===== config.mk =====
export PLATFORM = asap7
export DESIGN_NAME = key_search_flat
export DESIGN_NICKNAME = d
export VERILOG_FILES = /design/src/rtl/ksa_pkg.sv /design/src/rtl/key_search_if.sv /design/src/rtl/key_search_char_validator.sv /design/src/rtl/key_search.sv /design/src/flat_wrapper.sv
export SDC_FILE = /design/constraint.sdc
export NUM_CORES = 1
export LEC_CHECK = 0
export BUFFER_PORTS_ARGS = -buffer_cell BUFx2_ASAP7_75t_R
export CORE_ASPECT_RATIO = 2
export CORE_UTILIZATION = 45
export CORNER = TC
export CTS_CLUSTER_DIAMETER = 15
export DETAILED_ROUTE_END_ITERATION = 8
export MAX_ROUTING_LAYER = M5
export PLACE_DENSITY = 0.74
export SKIP_LAST_GASP = 1
export SLEW_MARGIN = 20
export SYNTH_ARGS = -nofsm -noshare
export SYNTH_HDL_FRONTEND = slang
export SYNTH_SLANG_ARGS = --single-unit

===== constraint.sdc =====
# times in ps, capacitances in fF
create_clock -name clk -period 370 [get_ports clk]
set_input_delay 0 -clock clk [delete_from_list [all_inputs] [get_ports clk]]
set_output_delay 0 -clock clk [all_outputs]
set_load 2 [all_outputs]

===== src/rtl/ksa_pkg.sv =====
// Shared types and constants for the RC4 key-search stage.
// State encoding, printable-character bounds and bus widths.
package ksa_pkg;

  localparam int unsigned KEY_W  = 24;
  localparam int unsigned ADDR_W = 8;
  localparam int unsigned IDX_W  = 9;

  localparam logic [7:0] CH_SPACE = 8'h20;
  localparam logic [7:0] CH_LO_A  = 8'h61;
  localparam logic [7:0] CH_LO_Z  = 8'h7A;

  typedef enum logic [2:0] {
    KS_IDLE     = 3'd0,
    KS_WAIT_DEC = 3'd1,
    KS_ADDR     = 3'd2,
    KS_LAT      = 3'd3,
    KS_CHECK    = 3'd4,
    KS_NEXT     = 3'd5,
    KS_FOUND    = 3'd6,
    KS_FAIL     = 3'd7
  } ks_state_t;

endpackage


===== src/rtl/key_search_if.sv =====
// Key-search control/data bundle between the search FSM and the
// upstream pipeline / decrypted-message memory.
interface key_search_if;
  import ksa_pkg::*;

  logic              start;
  logic              decrypt_done;
  logic [ADDR_W-1:0] dm_addr;
  logic [7:0]        dm_rddata;
  logic [KEY_W-1:0]  key;
  logic              restart;
  logic              busy;
  logic              found;
  logic              failed;

  modport master (
    input  start, decrypt_done, dm_rddata,
    output dm_addr, key, restart, busy, found, failed
  );

  modport slave (
    output start, decrypt_done, dm_rddata,
    input  dm_addr, key, restart, busy, found, failed
  );

endinterface


===== src/rtl/key_search_char_validator.sv =====
// Combinational plaintext check: lowercase ASCII letter or space.
module char_validator
  import ksa_pkg::*;
(
  input  logic [7:0] ch,
  output logic       valid
);

  assign valid = (ch == CH_SPACE) || ((ch >= CH_LO_A) && (ch <= CH_LO_Z));

endmodule


===== src/rtl/key_search.sv =====
// Brute-force RC4 key-search controller: restarts the upstream pipeline per key, scans DM.
// Build option KEY_SEARCH_EARLY_ABORT_EN rejects a key on its first invalid byte.
module key_search
  import ksa_pkg::*;
#(
  parameter int unsigned      MSG_LEN   = 32,
  parameter logic [KEY_W-1:0] KEY_START = 24'h000000,
  parameter logic [KEY_W-1:0] KEY_MAX   = 24'h3FFFFF,
  parameter int unsigned      RD_LAT    = 2
) (
  input logic          clk,
  input logic          reset,
  key_search_if.master ks
);

  localparam int unsigned LAT_W = $clog2(RD_LAT + 1);

  localparam logic [2:0] ST_IDLE     = KS_IDLE;
  localparam logic [2:0] ST_WAIT_DEC = KS_WAIT_DEC;
  localparam logic [2:0] ST_ADDR     = KS_ADDR;
  localparam logic [2:0] ST_LAT      = KS_LAT;
  localparam logic [2:0] ST_CHECK    = KS_CHECK;
  localparam logic [2:0] ST_NEXT     = KS_NEXT;
  localparam logic [2:0] ST_FOUND    = KS_FOUND;
  localparam logic [2:0] ST_FAIL     = KS_FAIL;

`ifdef KEY_SEARCH_EARLY_ABORT_EN
  localparam bit EARLY_ABORT = 1'b1;
`else
  localparam bit EARLY_ABORT = 1'b0;
`endif

  logic [2:0]        state, state_d;
  logic [KEY_W-1:0]  key_q, key_d;
  logic [ADDR_W-1:0] addr_q, addr_d;
  logic              restart_q, restart_d;
  logic              busy_q, busy_d;
  logic              found_q, found_d;
  logic              failed_q, failed_d;
  logic [IDX_W-1:0]  idx_q, idx_d;
  logic              bad_q, bad_d;
  logic [LAT_W-1:0]  lat_q, lat_d;
  logic [1:0]        wait_q, wait_d;
  logic              char_ok;
  logic              bad_now;

  char_validator u_char_validator (
    .ch    (ks.dm_rddata),
    .valid (char_ok)
  );

  // Next-state and next-output logic
  always_comb begin
    state_d   = state;
    key_d     = key_q;
    addr_d    = addr_q;
    restart_d = 1'b0;
    busy_d    = busy_q;
    found_d   = found_q;
    failed_d  = failed_q;
    idx_d     = idx_q;
    bad_d     = bad_q;
    lat_d     = lat_q;
    wait_d    = wait_q;
    bad_now   = bad_q | ~char_ok;

    case (state)
      ST_IDLE, ST_FOUND, ST_FAIL: begin
        if (ks.start) begin
          key_d     = KEY_START;
          found_d   = 1'b0;
          failed_d  = 1'b0;
          busy_d    = 1'b1;
          restart_d = 1'b1;
          wait_d    = 2'd0;
          state_d   = ST_WAIT_DEC;
        end
      end
      // decrypt_done may still be stale from the previous key for two cycles
      ST_WAIT_DEC: begin
        if (wait_q != 2'd2) begin
          wait_d = wait_q + 2'd1;
        end else if (ks.decrypt_done) begin
          idx_d   = '0;
          bad_d   = 1'b0;
          state_d = ST_ADDR;
        end
      end
      ST_ADDR: begin
        addr_d  = idx_q[ADDR_W-1:0];
        lat_d   = '0;
        state_d = (RD_LAT > 1) ? ST_LAT : ST_CHECK;
      end
      ST_LAT: begin
        if (lat_q == LAT_W'(RD_LAT - 2)) begin
          state_d = ST_CHECK;
        end else begin
          lat_d = lat_q + LAT_W'(1);
        end
      end
      ST_CHECK: begin
        bad_d = bad_now;
        if (EARLY_ABORT && !char_ok) begin
          state_d = ST_NEXT;
        end else if (idx_q == IDX_W'(MSG_LEN - 1)) begin
          if (bad_now) begin
            state_d = ST_NEXT;
          end else begin
            found_d = 1'b1;
            busy_d  = 1'b0;
            state_d = ST_FOUND;
          end
        end else begin
          idx_d   = idx_q + IDX_W'(1);
          state_d = ST_ADDR;
        end
      end
      // Compare with >= so a KEY_START above KEY_MAX still terminates
      ST_NEXT: begin
        if (key_q >= KEY_MAX) begin
          key_d    = KEY_MAX;
          failed_d = 1'b1;
          busy_d   = 1'b0;
          state_d  = ST_FAIL;
        end else begin
          key_d     = key_q + KEY_W'(1);
          restart_d = 1'b1;
          wait_d    = 2'd0;
          state_d   = ST_WAIT_DEC;
        end
      end
      default: state_d = ST_IDLE;
    endcase
  end

  // State and registered outputs
  always_ff @(posedge clk) begin
    if (reset) begin
      state     <= ST_IDLE;
      key_q     <= '0;
      addr_q    <= '0;
      restart_q <= 1'b0;
      busy_q    <= 1'b0;
      found_q   <= 1'b0;
      failed_q  <= 1'b0;
      idx_q     <= '0;
      bad_q     <= 1'b0;
      lat_q     <= '0;
      wait_q    <= 2'd0;
    end else begin
      state     <= state_d;
      key_q     <= key_d;
      addr_q    <= addr_d;
      restart_q <= restart_d;
      busy_q    <= busy_d;
      found_q   <= found_d;
      failed_q  <= failed_d;
      idx_q     <= idx_d;
      bad_q     <= bad_d;
      lat_q     <= lat_d;
      wait_q    <= wait_d;
    end
  end

  assign ks.dm_addr = addr_q;
  assign ks.key     = key_q;
  assign ks.restart = restart_q;
  assign ks.busy    = busy_q;
  assign ks.found   = found_q;
  assign ks.failed  = failed_q;

endmodule


===== src/flat_wrapper.sv =====
// flat-port wrapper written by rule: the top's interface ports become plain ports
module key_search_flat import ksa_pkg::*;
#(
  parameter int unsigned      MSG_LEN   = 32,
  parameter logic [KEY_W-1:0] KEY_START = 24'h000000,
  parameter logic [KEY_W-1:0] KEY_MAX   = 24'h3FFFFF,
  parameter int unsigned      RD_LAT    = 2
)
  (clk, reset, ks_start, ks_decrypt_done, ks_dm_rddata, ks_dm_addr, ks_key, ks_restart, ks_busy, ks_found, ks_failed);
  key_search_if ks_i ();
  input logic clk;
  input logic reset;
  input wire logic [$bits(ks_i.start)-1:0] ks_start;
  input wire logic [$bits(ks_i.decrypt_done)-1:0] ks_decrypt_done;
  input wire logic [$bits(ks_i.dm_rddata)-1:0] ks_dm_rddata;
  output wire logic [$bits(ks_i.dm_addr)-1:0] ks_dm_addr;
  output wire logic [$bits(ks_i.key)-1:0] ks_key;
  output wire logic [$bits(ks_i.restart)-1:0] ks_restart;
  output wire logic [$bits(ks_i.busy)-1:0] ks_busy;
  output wire logic [$bits(ks_i.found)-1:0] ks_found;
  output wire logic [$bits(ks_i.failed)-1:0] ks_failed;
  assign ks_i.start = ks_start;
  assign ks_i.decrypt_done = ks_decrypt_done;
  assign ks_i.dm_rddata = ks_dm_rddata;
  assign ks_dm_addr = ks_i.dm_addr;
  assign ks_key = ks_i.key;
  assign ks_restart = ks_i.restart;
  assign ks_busy = ks_i.busy;
  assign ks_found = ks_i.found;
  assign ks_failed = ks_i.failed;
  key_search #(.MSG_LEN(MSG_LEN), .KEY_START(KEY_START), .KEY_MAX(KEY_MAX), .RD_LAT(RD_LAT)) u_core (.clk(clk), .reset(reset), .ks(ks_i));
endmodule

Word level (Yosys, flattened, before mapping)
Index checks and enable logic that the tools add are counted.
Widths: inputs -> output; s select.
- register bits after elaboration: 53
- bits in latches: 0
- bits in writable memories: 0
- ROM bits: 0
- bits of input ports: 12
- output and inout port bits: 36
- word-level logic and storage cells: 99
- memories: 0
- add/subtract/negate cells: 4
- multiply operators: 0
- div/mod/pow operators: 0
- order comparisons: 3
- eq/ne operators: 21
- shift operators: 0
- muxes and demuxes: 38
- bitwise operators: 2
- reductions and logical operators: 20
- operator list (kind ; number):
    $mux 24 ; 2
    $pmux 24 s2 ; 1
    $mux 9 ; 3
    $add 24x1->24 const B ; 1
    $ge 24x22->1 const B ; 1
    $mux 3 ; 6
    $pmux 3 s6 ; 1
    $pmux 9 s2 ; 1
    $ne 2x2->1 const B ; 8
    $reduce_and 4->1 ; 4
    $eq 3x3->1 const B ; 4
    $mux 1 ; 12
    $mux 2 ; 5
    $add 9x1->9 const B ; 1
    $eq 9x5->1 const B ; 1
    $eq 8x6->1 const B ; 1
    $ge 8x7->1 const B ; 1
    $le 8x7->1 const B ; 1
    $ne 2x1->1 const B ; 4
    $pmux 1 s2 ; 4
    $reduce_bool 2->1 ; 4
    $eq 3x2->1 const B ; 2
    $pmux 2 s3 ; 1
    $reduce_and 3->1 ; 2
    other kinds (14) ; 17

Depth between registers and ports, before layout
Gate-level depths: netlist (run 1).
- depth in word-level cells: 8
- gate-level depth with buffers: 8
- gate-level depth less buffers: 6

Hierarchy
From an unflattened synthesis (run 1), not the netlist that was laid out.
- cells, all modules: 353
- area total of the unflattened synthesis: 41.932 um^2
- modules (own cells, without submodules) (module ; times used ; cells an instance ; area an instance (um^2) ; seq. area each (um^2)):
    key_search ; 1 ; 343 ; 41.014 ; 14.872
    char_validator ; 1 ; 10 ; 0.919 ; 0.000

Least setup slack after synthesis (run 1)
OpenSTA, ideal clock, no wires.
- path kind: register -> register
- start point: register u_core.key_q[0], in the netlist u_core.ks.key[0]
- end point: register u_core.key_q[12], in the netlist u_core.ks.key[12]
- library setup time: 20.5 ps
- arrival: 310.5 ps
- required time: 349.5 ps
- path slack: 39.0 ps
- stages on the path, launching flop included: 8
- buffers on the path: 1
- period minus slack after synthesis: 331.0 ps
- cell sequence: DFFHQNx1 OR5x1 OR2x2 BUFx6f OR2x2 OR3x1 OA211x2 NOR2x2
- cells in the longest elaborated chain, start to end: 3
- elaborated cells on any way between the ends: 4
- classes of those cells: add/sub (1); order compare (1); mux (2)
- ends and longest elaborated chain (element ; RTL line ; source):
    start: declaration ; key_search.sv:34 ; logic [KEY_W-1:0] key_q, key_d;
    start signal: assignment ; key_search.sv:152 ; key_q <= key_d;
    $add 24x1->24 or $ge 24x22->1 (tied branches) ; key_search.sv:126, key_search.sv:120 ;
    $mux 24 * ; key_search.sv:120 ; if (key_q >= KEY_MAX) begin
    $pmux 24 s2 * ; key_search.sv:67 ; case (state)
Mark *: on every way between the ends. The rest lies on a longest branch, timed or not.
A chain may end at the register's enable or synchronous reset.

Worst setup path after layout (run 1)
- start point: register u_core.key_q[3], in the netlist u_core.ks.key[3]
- end point: register u_core.key_q[12], in the netlist u_core.ks.key[12]
The elaborated chain is that of the path after synthesis.

==> results of run 1 <==
[repair_timing]
action | 4_1_cts | 5_1_grt
hold buffers | 1 | 0
resized for setup | 0 | 0
endpoints found under the hold margin | 2 | 0
[flip-flops by register name, indices dropped and copies added, names as in the netlist]
name and flops:
u_core.bad_q 1, u_core.idx_q 9, u_core.ks.busy 1, u_core.ks.dm_addr 8, u_core.ks.failed 1, u_core.ks.found 1
u_core.ks.key 22, u_core.ks.restart 1, u_core.lat_q 2, u_core.state 3, u_core.wait_q 2
[cells by family (layout without fill, tap and decap cells)]
family | Yosys count | count (layout) | synth area share (%)
AND/OR/NAND/NOR | 144 | 144 | 30.2
AO/OA/AOI/OAI | 94 | 94 | 24.1
buffers and inverters | 79 | 131 | 10.0
flip-flops | 51 | 51 | 33.5
XOR/XNOR | 6 | 6 | 2.17
other | 1 | 2 | 0.0985
[placed cells by master (no fill, tap or decap), types with 9 or more instances in the layout]
cell and n:
AND3x1 16, AND2x2 16, OR4x1 14, OR3x1 33, BUFx2 46, AO21x1 16
INVx1 57, NAND2x1 26, AOI21x1 11, OA211x2 21, NOR2x1 17, BUFx3 20
DFFHQNx1 51, OAI21x1 12, OR2x2 9, OA21x2 18
[worst min path at each step]
stage | from | end | cells after the start
floorplan | reset | u_core.ks.key[17]$_SDFFE_PP0P_ | 3
global placement | ks_start | u_core.state[2]$_SDFFE_PP0P_ | 4
detailed placement | ks_start | u_core.state[2]$_SDFFE_PP0P_ | 4
CTS | ks_start | u_core.state[2]$_SDFFE_PP0P_ | 5
global route | ks_start | u_core.state[2]$_SDFFE_PP0P_ | 5
finish | ks_start | u_core.state[2]$_SDFFE_PP0P_ | 5
[metal layers]
layer | GRT usage [%] | up-vias
M6 | - | 0
M1 | - | 1379
M7 | - | -
M2 | 12.9 | 1837
M5 | 3.43 | 0
M3 | 21.2 | 142
M4 | 1.56 | 45
[cell usage after synthesis (all sizes together)]
library cell,count
INV,57
DFFHQN,51
OR3,33
NAND2,26
BUF,22
NOR2,21
OA211,21
OA21,18
AND2,17
AND3,16
AO21,16
OR4,14
OAI21,12
AOI21,11
OR2,9
OR5,5
XNOR2,5
AO32,4
AO22,3
OAI22,3
AO221,2
AOI211,2
AND4,1
AO31,1
NAND3,1
NOR3,1
OA22,1
TIELO,1
XOR2,1
[report_power, final]
| part | switching [mW] | internal [mW] |
|---|---|---|
| clock | 0.0565 | 0.0389 |
| combinational | 0.0488 | 0.0380 |
| sequential | 0.00383 | 0.175 |
| total | 0.109 | 0.252 |
[critical path, cell delays in order (launching register included)]
cell	delay, ps
DFFHQNx1	65
OR5x1	56
BUFx3	27
OR2x2	34
OR2x2	36
OR3x1	48
OA211x2	52
NOR2x2	10
[layout make-up]
type | count | area share (%)
clock buffers | 6 | 1.39
multi-input cells | 244 | 48.7
tie cells | 2 | 0.170
clock inverters | 2 | 0.340
inverters | 57 | 4.84
repair buffers | 66 | 9.92
well taps | 102 | 5.78
flip-flops and latches | 51 | 28.9
==> flow_metrics.tcl, run 1 <==
set metrics [dict create \
    ys_seq_area_share_pct 33.5 \
    cts.sinks 51 \
    cts_setup_buffers 0 \
    avgSynthCellArea_um2 0.118 \
    slew_headroom_pct 56.7 \
    path_max_fanout 7 \
    io_pins 48 \
    power_density_mw_per_mm2 7020 \
    fin_area_um2 51.5 \
    required_ps 416 \
    grt_pass1_vias 3399 \
    seq_area_um2 14.9 \
    netlist.top_cell.by_area "DFFHQNx1" \
    ys_warn_count 1 \
    dr_wl_m4_um 36 \
    die_y_um 16.0 \
    root_buffer "BUFx4" \
    hold_viol 0 \
    fin_crit_ps 345 \
    num_vias 3403 \
    diodes 0 \
    wirelength_m2_um 287 \
    setup_slack_ps 25.3 \
    synth_area_leaders "DFFHQNx1, OR3x1, INVx1, OA211x2, NAND2x1" \
    dpl_cell_area_um2 50.5 \
    dr_wl_m3_um 580 \
    cts.path.max_buffers 2 \
    maxUsedRoutingLayer "M5" \
    synth_top_area_share_pct 33.5 \
    ff2ff_path_depth 7 \
    drtIter0Drc 84 \
    startpoint_type "register" \
    start_util_pct 46.3 \
    ctsHtreeMaxLevel 2 \
    placed_cells 521 \
    synth_cells 375 \
    die_x_um 9.02 \
    critical_path.endpoint "u_core.ks.key[12]$_SDFFE_PP0P_" \
    tightest_slew_ps 139 \
    setup_viol 0 \
    netlist_area_um2 44.4 \
    syn_to_final_growth_pct 15.9 \
    core_area_um2 95.9 \
    dieArea_um2 145 \
    worstSetupPathType "register to register" \
    whs_ps 3.99 \
    fin_tns_setup_ps 0 \
    firstDrtPassIters 3 \
    drive_gt1_share_pct 35.3 \
    clk_latency_ps 61 \
    r2r-start "u_core.ks.key[3]$_SDFFE_PP0P_" \
    detail_route.wirelength_um 948 \
    arrival_ps 391 \
    reg2reg_to "u_core.ks.key[12]$_SDFFE_PP0P_" \
    rows 51 \
    clock_skew_ps 4.59 \
    outcome "complete, no violations" \
    leakage_nw 49.7 \
    port_buffers 45 \
    num-nets-final 439 \
    dp_hpwl_um 741 \
    drv_slew 0 \
    peakVddDrop_mv 2.31 \
    drc_errors 0 \
    gp_congestion 0.612 \
    rsz0062_at_grt "false" \
    yosysUniqueCellTypes 34 \
    period_share_pct 93.2 \
    multi_input_area_um2 25.0 \
    vias_per_cell 6.42 \
    ys_ff_latch 51 \
    ant_nets 0 \
    layout.cells.non_filler 530 \
    min_path_type "input port to register" \
    cts.clk_slew.worst_paths_ps 30 \
    place_ws_ps 29.1 \
    setup.worst_path.end_class "register" \
    grt_max_degree 29 \
    grt_pass1_wl_mm 1.53 \
    fmax_ghz 2.90 \
    grt_overflow 0 \
    wl_per_cell_um 1.79 \
    grt_use_total_pct 10.8 \
    p_total_mw 0.361 \
    cts_buffers 5 \
    post-route-util_pct 53.7 \
    reg2reg_slack_ps 25 \
    max_cap_violations 0 \
    fillCellCount 547 \
    cts_tree "done" \
    startpoint "u_core.ks.key[3]$_SDFFE_PP0P_" \
]
No activity file was read; power rests on OpenSTA's default activity.
==> run 2: changes to the inputs <==
--- a/config.mk
+++ b/config.mk
@@ -13,8 +13,12 @@
 export DETAILED_ROUTE_END_ITERATION = 8
 export MAX_ROUTING_LAYER = M5
 export PLACE_DENSITY = 0.74
+export RECOVER_POWER = 25
 export SKIP_LAST_GASP = 1
 export SLEW_MARGIN = 20
 export SYNTH_ARGS = -nofsm -noshare
 export SYNTH_HDL_FRONTEND = slang
+export SYNTH_HIERARCHICAL = 1
+export SYNTH_MINIMUM_KEEP_SIZE = 0
 export SYNTH_SLANG_ARGS = --single-unit
+export TNS_END_PERCENT = 50
==> flow_metrics.tcl, run 2 <==
set metrics [dict create \
    setup.worst_path.end_class "register" \
    cts.path.max_buffers 2 \
    power_density_mw_per_mm2 9690 \
    io_pins 48 \
    multi_input_area_um2 23.3 \
    num-nets-final 411 \
    cts.sinks 51 \
    postSynth.asyncResetShare_pct 0 \
    dieArea_um2 138 \
    cts_buffers 5 \
    avgSynthCellArea_um2 0.119 \
    period_share_pct 91.9 \
    drv_slew 0 \
    setup_viol 0 \
    arrival_ps 385 \
    largest_reg_flops 22 \
    yosysUniqueCellTypes 33 \
    fin_crit_ps 340 \
    startpoint_type "register" \
    synth_cells 353 \
    synth_ff_type "DFFHQNx1" \
    detail_route.wirelength_um 785 \
    hold_buffers 1 \
    max_cap_violations 0 \
    peakVddDrop_mv 2.56 \
    core_area_um2 91.1 \
    wl_per_cell_um 1.57 \
    netlist.top_cell.by_area "DFFHQNx1" \
    path_max_fanout 13 \
    min_path_type "input port to register" \
    cp_cell_sequence "OR4x1 > OR3x1 > OR4x1 > OA211x2 > NOR2x1" \
    root_buffer "BUFx4" \
    dp_hpwl_um 586 \
    grt_pass1_vias 2960 \
    slew_headroom_pct 42.7 \
    die_y_um 15.7 \
    grt_max_degree 31 \
    yosys-top-cells-count "DFFHQNx1, INVx1, NOR2x1" \
    fin_tns_setup_ps 0 \
    ys_ff_latch 51 \
    outcome "complete, no violations" \
    syn_to_final_growth_pct 16.0 \
    ys_warn_count 34 \
    fmax_ghz 2.94 \
    num_vias 3201 \
    drive_gt1_share_pct 30.5 \
    tightest_slew_ps 183 \
    grt_overflow 0 \
    cts.repair.resized 0 \
    ant_nets 0 \
    gp_congestion 0.561 \
    cts_setup_buffers 0 \
    cts_tree "done" \
    synth_area_leaders "DFFHQNx1, INVx1, OA211x2, NOR2x1, AND3x1" \
    worstSetupPathType "register to register" \
    start_util_pct 46.0 \
    grt_pass1_wl_mm 1.31 \
    firstDrtPassIters 3 \
    slowest_stage "OR4x1" \
    hold_viol 0 \
    cts.clk_slew.worst_paths_ps 27 \
    rows 50 \
    seq_area_um2 14.9 \
    slowest_delay_ps 79 \
    ys_seq_area_share_pct 35.5 \
    path_common_cell "OR4x1" \
    diodes 0 \
    clk_latency_ps 59 \
    rsz0062_at_grt "false" \
    final_cell_mix "INVx1, DFFHQNx1, BUFx2" \
    critPathTopFamily "simple AND/OR/NAND/NOR gates" \
    die_x_um 8.83 \
    clock_skew_ps 3.89 \
    leakage_nw 45.0 \
    cp_num_buf_inv 0 \
    whs_ps 2.78 \
    synth_top_area_share_pct 35.5 \
    grt_use_total_pct 9.30 \
    drtIter0Drc 112 \
    netlist_area_um2 41.9 \
    ctsHtreeMaxLevel 2 \
    fillCellCount 515 \
    required_ps 415 \
    port_buffers 45 \
    drc_errors 0 \
    vias_per_cell 6.40 \
]
-- run 2: cell families (layout without fill, tap and decap cells) --
| logic type | after synthesis | count (layout) | synth area share [%] |
|---|---|---|---|
| other | 1 | 2 | 0.104 |
| flip-flops | 51 | 51 | 35.5 |
| buffers and inverters | 70 | 116 | 8.87 |
| XOR/XNOR | 4 | 4 | 1.53 |
| AND/OR/NAND/NOR | 138 | 138 | 30.3 |
| AO/OA/AOI/OAI | 89 | 89 | 23.7 |
-- run 2: metrics by stage --
stage | power, mW | utilization (%) | instance area (µm²) | std cells | setup slack, ps
after floorplan | 0.358 | - | 42.0 | 354 | 51.1
after global placement | 0.383 | 52.3 | 47.6 | 491 | 39.7
after CTS | 0.472 | 53.4 | 48.6 | 500 | 32.4
after global routing | 0.487 | 53.4 | 48.6 | 500 | 22.2
after detailed placement | 0.384 | 52.3 | 47.6 | 491 | 35.2
final | 0.471 | 53.4 | 48.6 | 500 | 30.0
-- run 2: area by class of cell --
cell class              instances  share of cell area (%)
clock buffers                   7                    1.71
clock inverters                 1                   0.150
inverters                      51                    4.59
multi-input cells             231                    47.9
flip-flops and latches         51                    30.6
well taps                     100                    6.00
tie cells                       2                   0.180
repair buffers                 57                    8.88
-- run 2: per-layer routing --
layer | vias to the layer above | routed length (µm) | track usage (%)
M2 | 1708 | 307 | 16.2
M6 | 0 | 0 | -
M7 | - | 0 | -
M1 | 1313 | - | -
M3 | 153 | 389 | 14.2
M5 | 0 | 24 | 2.14
M4 | 27 | 63 | 2.11
-- run 2: power by group --
group | internal (mW) | switching [mW] | total [mW]
clock | 0.0420 | 0.0521 | 0.0941
combinational | 0.0803 | 0.0953 | 0.176
sequential | 0.192 | 0.00930 | 0.201
total | 0.314 | 0.157 | 0.471
-- run 2: path summary, 6_finish.rpt --
check / slack, ps / to / depth (start not counted) / startpoint
max reg2reg: 30 / u_core/ks.key[15]$_SDFFE_PP0P_ / 5 / u_core/ks.key[1]$_SDFFE_PP0P_
max: 30 / u_core/ks.key[15]$_SDFFE_PP0P_ / 5 / u_core/ks.key[1]$_SDFFE_PP0P_
min reg2reg: 62 / u_core/ks.key[19]$_SDFFE_PP0P_ / 1 / u_core/ks.key[19]$_SDFFE_PP0P_
min: 3 / u_core/idx_q[1]$_SDFFE_PP0P_ / 5 / ks_decrypt_done
-- run 2: worst reg2reg max path: cells and delay by family (launching register included) --
family,cells,stage delay [ps]
flip-flops,1,71
AO/OA/AOI/OAI,1,64
AND/OR/NAND/NOR,4,191
==> run 3: changes to the inputs <==
--- a/config.mk
+++ b/config.mk
@@ -7,12 +7,12 @@
 export LEC_CHECK = 0
 export BUFFER_PORTS_ARGS = -buffer_cell BUFx2_ASAP7_75t_R
 export CORE_ASPECT_RATIO = 2
-export CORE_UTILIZATION = 45
+export CORE_UTILIZATION = 30
 export CORNER = TC
 export CTS_CLUSTER_DIAMETER = 15
 export DETAILED_ROUTE_END_ITERATION = 8
 export MAX_ROUTING_LAYER = M5
-export PLACE_DENSITY = 0.74
+export PLACE_DENSITY = 0.56
 export RECOVER_POWER = 25
 export SKIP_LAST_GASP = 1
 export SLEW_MARGIN = 20
==> constraint.sdc (replaced) <==
# times in ps, capacitances in fF
create_clock -name clk -period 370 [get_ports clk]
set_input_delay 0 -clock clk [delete_from_list [all_inputs] [get_ports clk]]
set_output_delay 0 -clock clk [all_outputs]
set_load 1 [all_outputs]
==> flow_metrics.tcl, run 3 (same netlist as run 2, synthesis figures left out) <==
set metrics [dict create \
    cts_tree "done" \
    min_path_type "input port to register" \
    setup.worst_path.end_class "register" \
    fin_crit_ps 345 \
    startpoint_type "register" \
    max_cap_violations 0 \
    grt_pass1_wl_mm 1.51 \
    hold_buffers 3 \
    gp_congestion 0.582 \
    vias_per_cell 6.13 \
    cts_buffers 5 \
    tightest_slew_ps 137 \
    largest_reg_flops 22 \
    wl_per_cell_um 1.79 \
    syn_to_final_growth_pct 17.8 \
    die_y_um 18.7 \
    drc_errors 0 \
    dieArea_um2 194 \
    cts.clk_slew.worst_paths_ps 32 \
    path_max_fanout 13 \
    rsz0062_at_grt "false" \
    dp_hpwl_um 734 \
    firstDrtPassIters 3 \
    drv_slew 0 \
    hold_viol 0 \
    grt_overflow 0 \
    diodes 0 \
    outcome "complete, no violations" \
    setup_slack_ps 25.1 \
    dr_wl_m4_um 29 \
    worstSetupPathType "register to register" \
    num-nets-final 414 \
    start_util_pct 30.6 \
    grt_pass1_vias 3183 \
    drtIter0Drc 35 \
    slowest_delay_ps 72 \
    final_cell_mix "INVx1, DFFHQNx1, BUFx2" \
    clock_skew_ps 4.55 \
    drive_gt1_share_pct 31.0 \
    required_ps 416 \
    clk_latency_ps 60 \
    setup_viol 0 \
    die_x_um 10.4 \
    leakage_nw 45.1 \
    num_vias 3217 \
    peakVddDrop_mv 2.06 \
    period_share_pct 93.2 \
    power_density_mw_per_mm2 9470 \
    grt_use_total_pct 7.90 \
    cts.repair.resized 0 \
    root_buffer "BUFx4" \
    whs_ps 4.90 \
    detail_route.wirelength_um 941 \
    io_pins 48 \
    slew_headroom_pct 57.2 \
    fmax_ghz 2.90 \
    cp_cell_sequence "OR4x1 > OR3x1 > OR4x1 > BUFx3 > OA21x2 > OA21x2 > NOR2x1" \
    cts.sinks 51 \
    ctsHtreeMaxLevel 2 \
    arrival_ps 391 \
    post-route-util_pct 36.1 \
    grt_max_degree 19 \
    place_ws_ps 31.2 \
    critPathTopFamily "simple AND/OR/NAND/NOR gates" \
    wirelength_m2_um 323 \
    cp_num_buf_inv 1 \
    slowest_stage "DFFHQNx1" \
    cts.path.max_buffers 2 \
    rows 61 \
    port_buffers 45 \
    ant_nets 0 \
    core_area_um2 137 \
    dr_wl_m3_um 546 \
    fin_tns_setup_ps 0 \
    cts_setup_buffers 0 \
]
run 3: path summary, 6_finish.rpt:
kind	cells past startpoint	slack [ps]	start	endpoint
max	7	25	u_core/ks.key[1]$_SDFFE_PP0P_	u_core/wait_q[1]$_SDFFE_PP0P_
min	4	5	reset	u_core/idx_q[2]$_SDFFE_PP0P_
max reg2reg	7	25	u_core/ks.key[1]$_SDFFE_PP0P_	u_core/wait_q[1]$_SDFFE_PP0P_
min reg2reg	1	64	u_core/ks.key[19]$_SDFFE_PP0P_	u_core/ks.key[19]$_SDFFE_PP0P_
run 3: per-stage QoR:
step	total power [mW]	area, µm²	instances
CTS	0.470	49.4	525
finish	0.468	49.4	525
global placement	0.383	48.4	514
floorplan	0.353	42.0	354
global route	0.484	49.4	525
detailed placement	0.384	48.4	514
run 3: cell type report:
class,instances,area [µm²]
well taps,122,3.56
clock inverters,2,0.190
tie cells,2,0.0875
fillers,713,87.6
inverters,51,2.23
repair buffers,60,4.55
multi-input cells,231,23.3
clock buffers,6,0.627
flip-flops and latches,51,14.9
run 3: report_power, final:
part / leakage (nW) / internal (mW) / switching, mW
clock: 0.964 / 0.0328 / 0.0585
combinational: 32.9 / 0.0807 / 0.0915
sequential: 11.2 / 0.192 / 0.0124
total: 45.1 / 0.306 / 0.162
run 3: routing by layer:
layer / up-vias / GRT usage, % / part of all wire [%]
M5: 0 / 2.49 / 4.4
M3: 120 / 14.6 / 58
M2: 1748 / 10.9 / 34
M6: 0 / - / 0
M7: - / - / 0
M1: 1319 / - / -
M4: 30 / 0.969 / 3.1
run 3: worst reg2reg max path: cells and delay by family, from the launching register on:
family	cells	stage delay [ps]
buffers and inverters	1	33
and+or+nand+nor	4	169
DFF	1	72
AOI/OAI and AO/OA	2	56
